==> config.mk <==
export PLATFORM = ihp-sg13g2
export DESIGN_NAME = serial_comparator
export DESIGN_NICKNAME = d
export VERILOG_FILES = /design/src/rtl/comparator_pkg.sv /design/src/rtl/bit_compare_cell.sv /design/src/rtl/serial_comparator.sv
export SDC_FILE = /design/constraint.sdc
export NUM_CORES = 1
export LEC_CHECK = 0
export BUFFER_PORTS_ARGS = -buffer_cell sg13g2_buf_2
export CAP_MARGIN = 5
export CELL_PAD_IN_SITES_DETAIL_PLACEMENT = 0
export CELL_PAD_IN_SITES_GLOBAL_PLACEMENT = 2
export CORE_MARGIN = 25
export CORE_UTILIZATION = 39
export CTS_CLUSTER_SIZE = 8
export DETAILED_ROUTE_END_ITERATION = 10
export GPL_TIMING_DRIVEN = 0
export PLACE_DENSITY_LB_ADDON = 0.1
export SLEW_MARGIN = 20
export SYNTH_ARGS = -nofsm -noshare
export SYNTH_HDL_FRONTEND = slang
export SYNTH_SLANG_ARGS = --single-unit
==> constraint.sdc <==
create_clock -name clk -period 2 [get_ports clk]
set_input_delay 0.2 -clock clk [delete_from_list [all_inputs] [get_ports clk]]
set_output_delay 0.2 -clock clk [all_outputs]
set_load 0.02 [all_outputs]
==> src/rtl/comparator_pkg.sv <==
`default_nettype none
// ============================================================================
//  Module      : comparator_pkg
//  Description : Shared definitions for the bit-serial magnitude comparator.
//                Holds the FSM state encoding, the result-select encoding
//                and a helper that maps one bit-pair decision onto a
//                result select.
//  Revision    : 1.0  initial release
// ============================================================================
package comparator_pkg;

  // FSM state encoding (explicit 2-bit width)
  typedef logic [1:0] state_t;
  localparam logic [1:0] c_ST_IDLE = 2'd0;
  localparam logic [1:0] c_ST_SCAN = 2'd1;
  localparam logic [1:0] c_ST_DONE = 2'd2;

  // Result select held in the result register. c_RES_NONE is the reset
  // value, which decodes to all flags low until a first result exists.
  typedef logic [1:0] res_sel_t;
  localparam logic [1:0] c_RES_NONE = 2'd0;
  localparam logic [1:0] c_RES_EQ   = 2'd1;
  localparam logic [1:0] c_RES_LT   = 2'd2;
  localparam logic [1:0] c_RES_GT   = 2'd3;

  // Maps a decided bit pair (bits differ) onto LT/GT.
  function automatic res_sel_t f_decide(input logic i_gt);
    return i_gt ? c_RES_GT : c_RES_LT;
  endfunction

endpackage : comparator_pkg
`default_nettype wire

==> src/rtl/bit_compare_cell.sv <==
`default_nettype none
// ============================================================================
//  Module      : bit_compare_cell
//  Description : Single bit-pair decision element. Reports whether the two
//                bits differ and, if so, whether A wins. The i_invert input
//                flips the winner, which is what the sign bit needs in
//                two's-complement mode (a 1 there means negative).
//  Ports       : i_a_bit  - bit of operand A at the current index
//                i_b_bit  - bit of operand B at the current index
//                i_invert - swap the sense of the greater-than decision
//                o_diff   - bits differ (decision is final)
//                o_gt     - A greater than B at this bit (valid with o_diff)
//  Revision    : 1.0  initial release
// ============================================================================
module bit_compare_cell (
  input  logic i_a_bit,
  input  logic i_b_bit,
  input  logic i_invert,
  output logic o_diff,
  output logic o_gt
);

  logic w_diff;
  logic w_gt_raw;

  assign w_diff   = i_a_bit ^ i_b_bit;
  assign w_gt_raw = i_a_bit & ~i_b_bit;

  assign o_diff = w_diff;
  // Only meaningful when the bits differ; gating keeps it clean otherwise.
  assign o_gt   = w_diff & (w_gt_raw ^ i_invert);

endmodule : bit_compare_cell
`default_nettype wire

==> src/rtl/serial_comparator.sv <==
`default_nettype none
// ============================================================================
//  Module      : serial_comparator
//  Description : Bit-serial magnitude comparator. Captures two WIDTH-bit
//                operands on start, then walks them MSB first one bit pair
//                per cycle, stopping at the first differing pair. Supports
//                unsigned and two's-complement compare.
//  Parameters  : WIDTH       - operand width, 2..32
//  Ports       : clk         - clock, rising edge
//                reset       - synchronous active-high reset
//                start       - begin a comparison (accepted in IDLE/DONE)
//                signed_mode - 0 unsigned, 1 two's complement
//                a, b        - operands, captured with start
//                busy        - comparison in progress
//                done        - one-cycle pulse, results valid
//                eq/neq/lt/gt- result flags, held until next result/reset
//  Revision    : 1.0  initial release
// ============================================================================
module serial_comparator
  import comparator_pkg::*;
#(
  parameter int WIDTH = 8
) (
  input  logic             clk,
  input  logic             reset,
  input  logic             start,
  input  logic             signed_mode,
  input  logic [WIDTH-1:0] a,
  input  logic [WIDTH-1:0] b,
  output logic             busy,
  output logic             done,
  output logic             eq,
  output logic             neq,
  output logic             lt,
  output logic             gt
);

  localparam int IDX_W = (WIDTH > 1) ? $clog2(WIDTH) : 1;
  localparam logic [IDX_W-1:0] c_MSB_IDX = IDX_W'(WIDTH - 1);
  localparam logic [IDX_W-1:0] c_IDX_ONE = IDX_W'(1);

  state_t           r_state;
  res_sel_t         r_res;
  logic [IDX_W-1:0] r_idx;
  logic [WIDTH-1:0] r_a;
  logic [WIDTH-1:0] r_b;
  logic             r_signed;

  logic w_a_bit;
  logic w_b_bit;
  logic w_invert;
  logic w_diff;
  logic w_gt;
  logic w_accept;
  logic w_last;

  // Operand bits at the current scan index feed the single decision cell.
  assign w_a_bit  = r_a[r_idx];
  assign w_b_bit  = r_b[r_idx];
  // Only the sign bit flips its meaning in two's-complement mode.
  assign w_invert = r_signed & (r_idx == c_MSB_IDX);
  assign w_last   = (r_idx == '0);
  assign w_accept = start & ((r_state == c_ST_IDLE) | (r_state == c_ST_DONE));

  bit_compare_cell u_cell (
    .i_a_bit  (w_a_bit),
    .i_b_bit  (w_b_bit),
    .i_invert (w_invert),
    .o_diff   (w_diff),
    .o_gt     (w_gt)
  );

  always_ff @(posedge clk) begin
    if (reset) begin
      r_state  <= c_ST_IDLE;
      r_res    <= c_RES_NONE;
      r_idx    <= '0;
      r_a      <= '0;
      r_b      <= '0;
      r_signed <= 1'b0;
    end else begin
      case (r_state)
        c_ST_IDLE, c_ST_DONE: begin
          if (w_accept) begin
            r_a      <= a;
            r_b      <= b;
            r_signed <= signed_mode;
            r_idx    <= c_MSB_IDX;
            r_state  <= c_ST_SCAN;
          end else begin
            r_state  <= c_ST_IDLE;
          end
        end

        c_ST_SCAN: begin
          // Results change only here, on the transition into DONE.
          if (w_diff) begin
            r_res   <= f_decide(w_gt);
            r_state <= c_ST_DONE;
          end else if (w_last) begin
            r_res   <= c_RES_EQ;
            r_state <= c_ST_DONE;
          end else begin
            r_idx   <= r_idx - c_IDX_ONE;
          end
        end

        default: begin
          r_state <= c_ST_IDLE;
        end
      endcase
    end
  end

  assign busy = (r_state == c_ST_SCAN);
  assign done = (r_state == c_ST_DONE);

  // Flags decode from the held result; c_RES_NONE leaves all four low.
  assign eq  = (r_res == c_RES_EQ);
  assign lt  = (r_res == c_RES_LT);
  assign gt  = (r_res == c_RES_GT);
  assign neq = lt | gt;

endmodule : serial_comparator
`default_nettype wire

# Word-level counts from Yosys, hierarchy flattened
# Index checks and enable logic that the tools add are counted.
[word_totals]
reg_bits = 24
input_bits = 20
out_inout_bits = 6
word_cells = 50
[classes]
n_addsub = 1
n_lt_le_gt_ge = 1
n_eq_ne = 10
n_mux = 15
n_bitwise = 9
n_reduce_logical = 8
[ops]
columns = ["op", "n"]
rows = [
  ["2-to-1 mux 3 bit", 3],
  ["2-to-1 mux 2 bit", 4],
  ["binary-select mux 1 bit (select 3 bit)", 2],
  ["equality test 2 bit (second input constant)", 3],
  ["inequality test 2 bit (second input constant)", 3],
  ["one-hot mux 3 bit (2 select lines)", 1],
  ["AND 1 bit", 4],
  ["equality test 2 x 1 -> 1 bit (second input constant)", 2],
  ["< comparator 3 x 4 -> 1 bit (second input constant)", 1],
  ["2-to-1 mux 1 bit", 4],
  ["one-hot mux 2 bit (2 select lines)", 1],
  ["AND reduction 2 bit", 2],
  ["AND reduction 4 bit", 1],
  ["nonzero test 2 bit", 2],
  ["equality test 3 bit (second input constant)", 1],
  ["zero test 3 bit", 1],
  ["inequality test 3 x 1 -> 1 bit (second input constant)", 1],
  ["subtractor 3 x 1 -> 3 bit (second input constant)", 1],
  ["zero test 2 bit", 1],
  ["bitwise OR 1 bit", 2],
  ["OR reduction 2 bit", 1],
  ["bitwise XOR 1 bit", 2],
  ["NOT 1 bit", 1],
]

# Longest topological paths before layout
# Gate-level depths: netlist (run 1).
[logic_depth]
depth_word = 8
ltp_mapped = 6
mapped_depth_nobuf = 5

# By module
# Synthesis (run 1) repeated with hierarchy kept, for this count alone.
[hier_totals]
hier_cells = 128
hier_area_um2 = 2280.7
[modules_own_cells]
columns = ["mod", "n_inst", "cells_each", "area_per_inst_um2", "seq_area_each_um2"]
rows = [
  ["serial_comparator", 1, 124, 2235.3, 1175.7],
  ["bit_compare_cell", 1, 4, 45.4, 0.0],
]

# Worst setup path before layout (run 1)
# No wires, ideal clock.
[synth_path]
kind = "reg2reg"
from = "register r_b[7]"
to = "register r_res[0]"
setup_ns = 0.122
arrival_ns = 0.888
required_time_ns = 1.878
slack_ns = 0.990
stages_incl_launch_ff = 6
n_path_buf = 0
period_less_slack_ns = 1.010
path_cell_list = "dfrbpq_1 -> xnor2_1 -> mux4_1 -> a221oi_1 -> and4_1 -> nor3_1"
[synth_between]
elab_chain_len = 8
word_cells_on_any_way = 11
cone_classes = "4 x mux; 5 x bitwise; 2 x reduce/logical"
[synth_rtl]
columns = ["item", "line", "rtl"]
rows = [
  ["start: declaration", "serial_comparator.sv:46", "logic [WIDTH-1:0] r_b;"],
  ["start signal: assignment", "serial_comparator.sv:79", "r_b <= '0;"],
  ["start signal: assignment", "serial_comparator.sv:86", "r_b <= b;"],
  ["binary-select mux 1 bit (select 3 bit) (*)", "serial_comparator.sv:59", "assign w_b_bit = r_b[r_idx];"],
  ["2-to-1 mux 1 bit (implied by the code) (*)", "serial_comparator.sv:59", ""],
  ["NOT 1 bit", "bit_compare_cell.sv:27", "assign w_gt_raw = i_a_bit & ~i_b_bit;"],
  ["AND 1 bit", "bit_compare_cell.sv:27", ""],
  ["bitwise XOR 1 bit", "bit_compare_cell.sv:31", "assign o_gt = w_diff & (w_gt_raw ^ i_invert);"],
  ["AND 1 bit", "bit_compare_cell.sv:31", ""],
  ["2-to-1 mux 1 bit", "comparator_pkg.sv:28", "return i_gt ? c_RES_GT : c_RES_LT;"],
  ["2-to-1 mux 2 bit", "serial_comparator.sv:97", "if (w_diff) begin"],
  ["end signal: assignment", "serial_comparator.sv:76", "r_res <= c_RES_NONE;"],
  ["end signal: assignment", "serial_comparator.sv:98", "r_res <= f_decide(w_gt);"],
  ["end signal: assignment", "serial_comparator.sv:101", "r_res <= c_RES_EQ;"],
  ["end: declaration", "serial_comparator.sv:43", "res_sel_t r_res;"],
]
# Mark *: on every way between the ends. The rest lies on a longest branch, timed or not. The select of a mux whose other input is x is not followed.
# A chain may end at the register's enable or synchronous reset.

# Worst setup path in the final report (run 1)
[layout_path]
from = "register r_idx[0]"
to = "register r_idx[1]"
[layout_between]
elab_chain_len = 5
word_cells_on_any_way = 13
cone_classes = "1 x add/sub; 2 x eq/ne; 7 x mux; 1 x bitwise; 2 x reduce/logical"
[layout_rtl]
columns = ["item", "line", "rtl"]
rows = [
  ["start: declaration", "serial_comparator.sv:44", "logic [IDX_W-1:0] r_idx;"],
  ["start signal: assignment", "serial_comparator.sv:88", "r_idx <= c_MSB_IDX;"],
  ["start signal: assignment", "serial_comparator.sv:104", "r_idx <= r_idx - c_IDX_ONE;"],
  ["binary-select mux 1 bit (select 3 bit) (on tied branches)", "serial_comparator.sv:58, serial_comparator.sv:59", ""],
  ["2-to-1 mux 1 bit (on tied branches)", "serial_comparator.sv:58, serial_comparator.sv:59", ""],
  ["bitwise XOR 1 bit", "bit_compare_cell.sv:26", "assign w_diff = i_a_bit ^ i_b_bit;"],
  ["inequality test 2 bit (no line)", "--", ""],
  ["AND reduction 4 bit (no line)", "--", ""],
]
# Parallel ways exist; a longest one is shown, timed or not. The select of a mux whose other input is x is not followed.

==> flow_summary.toml, run 1 <==
[status]
run_status = "completed"

[synth]
synth_warnings = 1
synth_top_cell_by_area = "dfrbpq_1"
synth-seq-cells = 24
netlist_area_um2 = 2390
synth_area_leaders = "dfrbpq_1 (49%), nand2_1 (11%), a21oi_1 (6.8%)"
synth_seq_area_share_pct = 49.2
synth_top_area_share_pct = 49.2
syn_avg_cell_area_um2 = 15.8
synth-main-ff-cell = "dfrbpq_1"
netlist_instances = 151
yosysUniqueCellTypes = 22

[clocking]
clockRootBuffer = "buf_4"
numCtsBuffers = 5
clock_sinks = 24
clk_latency_ps = 190
cts_buffer_depth = 2
cts_tree = "done"
h-tree-depth = 2
cts_setup_buffers = 0
cts_hold_buf = 0
ctsResizeCount = 0
cts.clk_slew.worst_paths_ps = 50

[worst_setup_path]
worstSetupPathType = "reg -> reg"
critical-path-max-stage-delay_ps = 220
cp_max_fo = 8
worstSetupStartpoint = "r_idx[0]"
critPathTopFamily = "compound AO/OA/AOI/OAI gates"
timing.rr.start = "r_idx[0]"
worstPathArrival_ps = 1280
worstSetupStartpointType = "register"
required_ps = 2040
crit_slowest_cell = "mux4_1"
crit_buf_inv = 3
worstPathCellList = "buf_2, buf_1, mux4_1, a22oi_1, inv_1, a221oi_1"
end_kind = "register"

[flow_run]
drv_cap = 0

[detailed_routing]
viasPerCell = 5.33
ant_nets = 0
highest_layer = "Metal4"
drt_iter0_drc = 46
metal2Wirelength_mm = 2.53
num_vias = 1124
firstDrtPassIters = 4
wire_per_inst_um = 22.2
routed_wl_mm = 4.69
wl_metal4_um = 98
wl_metal3_mm = 2.06
drc = 0

[placement]
finalWeightedCongestion = 0.519
hpwl_mm = 3.75
place_area_um2 = 2830
pre_cts_ws_ps = 702
portBuffers = 24

[layout]
synthToLayoutAreaGrowth_pct = 21.6
regArea_um2 = 1180
drive_gt1_share_pct = 14.7
utilization_pct = 49.4
final_area_um2 = 2900
multiInputGateArea_um2 = 1120
fillers = 363
diodes = 0
layout.nets = 233

[sta]
rsz0062_at_grt = "no"
fin_skew_ps = 1.34
hold_viol = 0
whs_ps = 173
maxSlewViolCount = 0
fin_ws_ps = 756
period_share_pct = 62.2
drv_fanout = 0
setup_viol = 0
worst_pin_slew_ps = 202
final.setup.tns_ps = 0
finalCriticalPeriod_ps = 1240
maxSlewHeadroom_pct = 91.9
fmax_ghz = 0.804

[power_and_ir_drop]
p_per_area_nw_per_um2 = 368
total_leakage_power_nw = 195
peakVddDrop_uv = 2570

[global_routing]
grt_pass1_vias = 1225
grt_pass1_wl_mm = 7.61
grt-ovfl-total = 0
grt_max_degree = 9
antenna_found_initial = 0
grt_usage_pct = 4.30

[hold_path]
holdCritStartpoint = "b[2]"
hp-class = "in -> reg"

[floorplanning]
die_h_um = 128
tapCellCount = 0
die_x_um = 128
start_util_pct = 40.6
core_um2 = 5880
rows = 20
dieArea_um2 = 16500
ios = 26
## layout by cell type, fill, tap and decap left out, drive strengths merged, types with 3 or more instances in the layout
| cell type | Yosys | layout |
|---|---|---|
| buf | 9 | 46 |
| nand2b | 10 | 10 |
| a21oi | 18 | 18 |
| nand2 | 37 | 37 |
| nor2b | 7 | 7 |
| xnor2 | 8 | 8 |
| o21ai | 4 | 4 |
| a221oi | 4 | 4 |
| dfrbpq | 24 | 24 |
| tiehi | 1 | 24 |
| mux4 | 3 | 3 |
| and2 | 3 | 3 |
| inv | 3 | 3 |
| nor2 | 10 | 10 |
## final cells by class
cell class	count	area share [%]
Buffer	9	2.37
Clock buffer	5	2.50
Inverter	3	0.562
Multi-Input combinational cell	114	38.6
Sequential cell	24	40.5
Tie cell	24	6.00
Timing Repair Buffer	32	9.49
## state kept, by name (all words and copies together), names as in the netlist
| signal | flops |
|---|---|
| r_a | 8 |
| r_b | 8 |
| r_idx | 3 |
| r_res | 2 |
| r_state | 2 |
| r_signed | 1 |
## tightest hold or removal path, cell delays in order
cell and delay, ps:
buf_2 60, nand2_1 30, a21oi_1 50
## synth_stat cells, types with 3 or more instances
master     n
dfrbpq_1  24
inv_1      3
a221oi_1   4
and2_1     3
o21ai_1    4
xnor2_1    8
a21oi_1   18
buf_1      7
nor2b_1    7
nand2_1   37
nand2b_1  10
nor2_1    10
mux4_1     3
## where the power goes
group	internal (mW)	switching, mW	total, mW
sequential	0.691	0.0197	0.710
clock	0.0923	0.105	0.197
combinational	0.0769	0.0843	0.161
## through the flow
step / power, mW / instances
after floorplan: 0.826 / 174
after global placement: 0.869 / 198
after detailed placement: 0.880 / 206
after CTS: 1.08 / 211
after global routing: 1.12 / 211
final: 1.07 / 211
## logic make-up after synthesis
group / count (synthesis) / synth area share, %
buf+inv: 12 / 3.57
xor+xnor: 8 / 4.86
simple gates: 74 / 25.1
mux: 3 / 4.78
compound gates: 29 / 12.2
flops: 24 / 49.2
other cells: 1 / 0.304
## final timing paths
path	slack, ps	endpoint	cells after the start
min	170	r_b[2]	3
min reg2reg	320	r_a[5]	2
max reg2reg	760	r_idx[1]	6
max	760	r_idx[1]	6
## routing by layer
metal,vias up,track usage [%]
Metal5,-,0
Metal4,0,0.144
Metal3,15,6.89
Metal2,483,10.6
Metal1,626,-
No activity file was read; power rests on OpenSTA's default activity.
==> run 2: changes to the inputs <==
- CORE_UTILIZATION: 39 -> 32
- clock period: 2 -> 1.1 ns (I/O delays scaled with it)
==> flow_summary.toml, run 2 (synthesized netlist as in run 1, its figures left out) <==
[status]
run_status = "finished with violations"
violations = "setup timing"

[floorplanning]
core_um2 = 7150
dieArea_um2 = 18600
start_util_pct = 33.4
tapCellCount = 0
rows = 22
ios = 26
die_x_um = 136
die_h_um = 136

[sta]
rsz0062_at_grt = "yes"
worst_pin_slew_ps = 218
period_share_pct = 102
hold_viol = 0
setup_viol = 5
fin_ws_ps = -27.0
drv_fanout = 0
maxSlewViolCount = 0
maxSlewHeadroom_pct = 91.3
fin_skew_ps = 1.87
fmax_ghz = 0.887
finalCriticalPeriod_ps = 1130

[placement]
dp.cells = 206
finalWeightedCongestion = 0.472
pre_cts_ws_ps = -179
portBuffers = 24
place_area_um2 = 2830
hpwl_mm = 3.78

[clocking]
clock_sinks = 24
clockRootBuffer = "buf_4"
cts.clk_slew.worst_paths_ps = 50
cts_tree = "done"
numCtsBuffers = 5
cts_buffer_depth = 2
cts_hold_buf = 0
clk_latency_ps = 190
h-tree-depth = 2

[detailed_routing]
wire_per_inst_um = 22.7
ant_nets = 0
viasPerCell = 5.15
drt_iter0_drc = 57
routed_wl_mm = 5.10
drc = 0
firstDrtPassIters = 5
num_vias = 1154

[worst_setup_path]
worstPathArrival_ps = 1180
crit_slowest_cell = "mux4_1"
worstSetupPathType = "reg -> reg"
critical-path-max-stage-delay_ps = 240
end_kind = "register"
worstPathCellList = "xnor2_1, mux4_1, buf_1, a22oi_1, inv_1, a221oi_1"
critPathTopFamily = "compound AO/OA/AOI/OAI gates"
worstSetupStartpointType = "register"
cp_max_fo = 3
crit_buf_inv = 2
required_ps = 1160

[layout]
drive_gt1_share_pct = 21.9
final_common_cell = "nand2_1"
reg_top3 = "r_a x8, r_b x8, r_idx x3"
synthToLayoutAreaGrowth_pct = 29.8
final_cell_mix = "nand2_1 (37), buf_2 (30), tiehi (24)"
diodes = 0
instances_no_fill = 224
final_area_um2 = 3100
layout.nets = 246
fillers = 474

[power_and_ir_drop]
switchingPower_mw = 0.401
swShare_pct = 19.9
total_power_mw = 2.01
p_comb_share_pct = 17.8
p_seq_share_pct = 64.3
p_clk_share_pct = 17.9
p_per_area_nw_per_um2 = 649
peakVddDrop_uv = 13100
total_leakage_power_nw = 260
p_int_mw = 1.61

[global_routing]
grt_pass1_wl_mm = 8.02
grt-ovfl-total = 0
grt_pass1_vias = 1273
grt_usage_pct = 3.99
antenna_found_initial = 0
grt_max_degree = 9

[hold_path]
hp-class = "in -> reg"

[flow_run]
drv_cap = 0
-- run 2: cell types whose count changed in the layout (fill, tap and decap cells not counted), sizes merged --
cell  before  now
buf       46   59
-- run 2: through the flow --
| step | hold slack [ps] | utilization [%] | setup TNS, ps |
|---|---|---|---|
| 3_3_place_gp | 281 | 38.8 | -88.6 |
| 5_1_grt | 74.5 | 43.4 | -345 |
| 2_1_floorplan | 216 | - | 0 |
| 4_1_cts | 71.5 | 42.7 | 0 |
| 6_report | 80.7 | 43.4 | -80.6 |
| 3_5_place_dp | 282 | 39.6 | -1750 |
-- run 2: worst reg2reg max path, stage delays in order, from the launching register on --
cell and delay, ps:
dfrbpq_1 200, xnor2_1 110, mux4_1 240, buf_1 90, a22oi_1 120, inv_1 70
a221oi_1 150
-- run 2: power by group through the flow --
stage	Clock [mW]	Combinational (mW)	Sequential, mW
6_report	0.360	0.359	1.29
5_1_grt	0.400	0.401	1.30
3_3_place_gp	0	0.277	1.31
2_1_floorplan	0	0.202	1.30
3_5_place_dp	0	0.295	1.31
4_1_cts	0.377	0.336	1.29
-- run 2: repair_timing --
action / CTS / global route
endpoints found under the setup margin: 13 / 13
pin swaps: 2 / 6
setup buffers: 12 / 3
resized for setup: 19 / 8
-- run 2: path summary, 6_finish.rpt --
| check | startpoint | cells past startpoint | slack [ps] | end |
|---|---|---|---|---|
| setup / recovery | r_a[6] | 6 | -30 | r_idx[1] |
| hold reg to reg | r_signed | 2 | 320 | r_signed |
| setup reg to reg | r_a[6] | 6 | -30 | r_idx[1] |
| hold / removal | b[3] | 3 | 80 | r_b[3] |
-- run 2: area by class of cell --
cell class	count	area, µm²	area share [%]
clock buffer	5	72.6	2.34
buffer	8	67.1	2.17
timing repair buffer	46	450	14.5
inverter	3	16.3	0.527
sequential	24	1180	38.2
multi-input combinational	114	1140	36.6
tie	24	174	5.62
-- run 2: metal layers --
metal	GRT usage [%]	wire length [µm]	vias to the layer above
Metal5	0	0	-
Metal3	6.12	2180	12
Metal4	0	52	0
Metal2	10.3	2860	489
Metal1	-	-	653
==> run 3: changes to the inputs <==
- CAP_MARGIN: 5 -> 20
- clock period: 1.1 -> 0.93 ns (I/O delays scaled with it)
==> flow_summary.toml, run 3 (synthesized netlist as in run 1, its figures left out) <==
[hold_path]
hp-class = "in -> reg"
holdPathEnd = "r_signed"
holdCritStartpoint = "signed_mode"
hold_path_depth = 3

[worst_setup_path]
timing.rr.start = "r_a[7]"
crit_slowest_cell = "mux4_1"
critPathTopFamily = "multiplexers"
cp_max_fo = 4
worstPathCellList = "xnor2_1, mux4_1, a221oi_1, and4_1, nor3_2"
end_kind = "register"
crit_buf_inv = 0
worstReg2RegEnd = "r_res[0]"
rrSetupSlack_ps = -210
critical-path-max-stage-delay_ps = 260
worstPathArrival_ps = 1220
worstSetupPathType = "reg -> reg"
required_ps = 1010
r2r_cells = 5
worstSetupStartpointType = "register"
crit_cells = 5

[layout]
instances_no_fill = 227
synthToLayoutAreaGrowth_pct = 31.1
utilization_pct = 43.9
final_common_cell = "nand2_1"
layout.nets = 247
diodes = 0
final_cell_mix = "nand2_1 (37), buf_2 (30), tiehi (24)"
drive_gt1_share_pct = 22.5
reg_top3 = "r_a x8, r_b x8, r_idx x3"

[sta]
setup_viol = 6
drv_fanout = 0
final.setup.tns_ps = -856
fmax_ghz = 0.879
hold_viol = 0
maxSlewHeadroom_pct = 91.4
worst_pin_slew_ps = 215
period_share_pct = 122
fin_ws_ps = -207
maxSlewViolCount = 0
finalCriticalPeriod_ps = 1140
rsz0062_at_grt = "yes"
fin_skew_ps = 1.99

[clocking]
clockRootBuffer = "buf_4"
clock_sinks = 24
cts_buffer_depth = 2
cts_tree = "done"
h-tree-depth = 2
clk_latency_ps = 190
numCtsBuffers = 5
cts_hold_buf = 0
cts.clk_slew.worst_paths_ps = 50

[power_and_ir_drop]
switchingPower_mw = 0.474
p_seq_share_pct = 63.7
total_power_mw = 2.41
swShare_pct = 19.7
total_leakage_power_nw = 262
p_clk_share_pct = 18.7
p_per_area_nw_per_um2 = 769
peakVddDrop_uv = 3740
p_int_mw = 1.93
p_comb_share_pct = 17.5

[floorplanning]
tapCellCount = 0
start_util_pct = 33.4
dieArea_um2 = 18600
ios = 26
rows = 22
die_h_um = 136
core_um2 = 7150
die_x_um = 136

[detailed_routing]
wire_per_inst_um = 21.9
routed_wl_mm = 4.97
viasPerCell = 5.20
ant_nets = 0
drt_iter0_drc = 35
num_vias = 1181
firstDrtPassIters = 4
drc = 0

[placement]
finalWeightedCongestion = 0.474
portBuffers = 24
dp.cells = 206
hpwl_mm = 3.76

[status]
violations = "setup timing"
run_status = "finished with violations"

[global_routing]
antenna_found_initial = 0
grt_pass1_wl_mm = 7.75
grt-ovfl-total = 0
grt_usage_pct = 3.85
grt_pass1_vias = 1291
grt_max_degree = 9

[flow_run]
drv_cap = 0
[run 3: cell types whose count changed in the layout (fill, tap and decap cells not counted)]
cell	before	now
nand2b_2	0	1
buf_8	3	4
dfrbpq_1	19	17
buf_1	18	22
buf_4	8	6
dfrbpq_2	5	7
nand2b_1	10	9
[run 3: worst register-to-register path: cells and delay by family (launching register included)]
kind / cells / stage delay (ps)
multiplexers: 1 / 260
XOR/XNOR: 1 / 100
AND/OR/NAND/NOR: 2 / 240
AO/OA/AOI/OAI: 1 / 220
flip-flops: 1 / 190
[run 3: worst max path at each step]
stage,endpoint,start
global route,r_res[0],r_a[7]
global placement,r_res[0],r_b[4]
detailed placement,r_res[0],r_idx[0]
floorplan,r_res[0],r_b[4]
CTS,r_res[0],r_a[7]
finish,r_res[0],r_a[7]
[run 3: power by group through the flow]
| stage | logic, mW | clock network, mW | registers, mW |
|---|---|---|---|
| 2_1_floorplan | 0.238 | 0 | 1.54 |
| 3_3_place_gp | 0.328 | 0 | 1.55 |
| 6_report | 0.423 | 0.451 | 1.54 |
| 5_1_grt | 0.466 | 0.509 | 1.54 |
| 4_1_cts | 0.405 | 0.471 | 1.54 |
| 3_5_place_dp | 0.348 | 0 | 1.55 |
[run 3: what timing repair did]
item	in CTS	in global routing
pin swaps	6	4
resized for setup	22	4
endpoints found under the setup margin	17	16
setup buffers	15	3
[run 3: stage by stage]
step | cell area, µm² | hold WS (ps) | setup WS, ps
floorplan | 2560 | 199 | -61.1
global placement | 2780 | 264 | -235
detailed placement | 2840 | 267 | -323
CTS | 3100 | 53.6 | -183
global route | 3130 | 54.3 | -246
finish | 3130 | 63.1 | -207
[run 3: final cells by class]
cell class | instances | area, µm²
buffer | 7 | 58.1
timing repair buffer | 48 | 468
tie | 24 | 174
fill | 463 | 4010
clock buffer | 7 | 87.1
inverter | 3 | 16.3
sequential | 24 | 1190
multi-input combinational | 114 | 1140
[run 3: routing by layer]
metal   global-route usage, %  wire (µm)
Metal5                      0          0
Metal3                   6.34       2260
Metal2                   9.20       2600
Metal4                  0.228        116
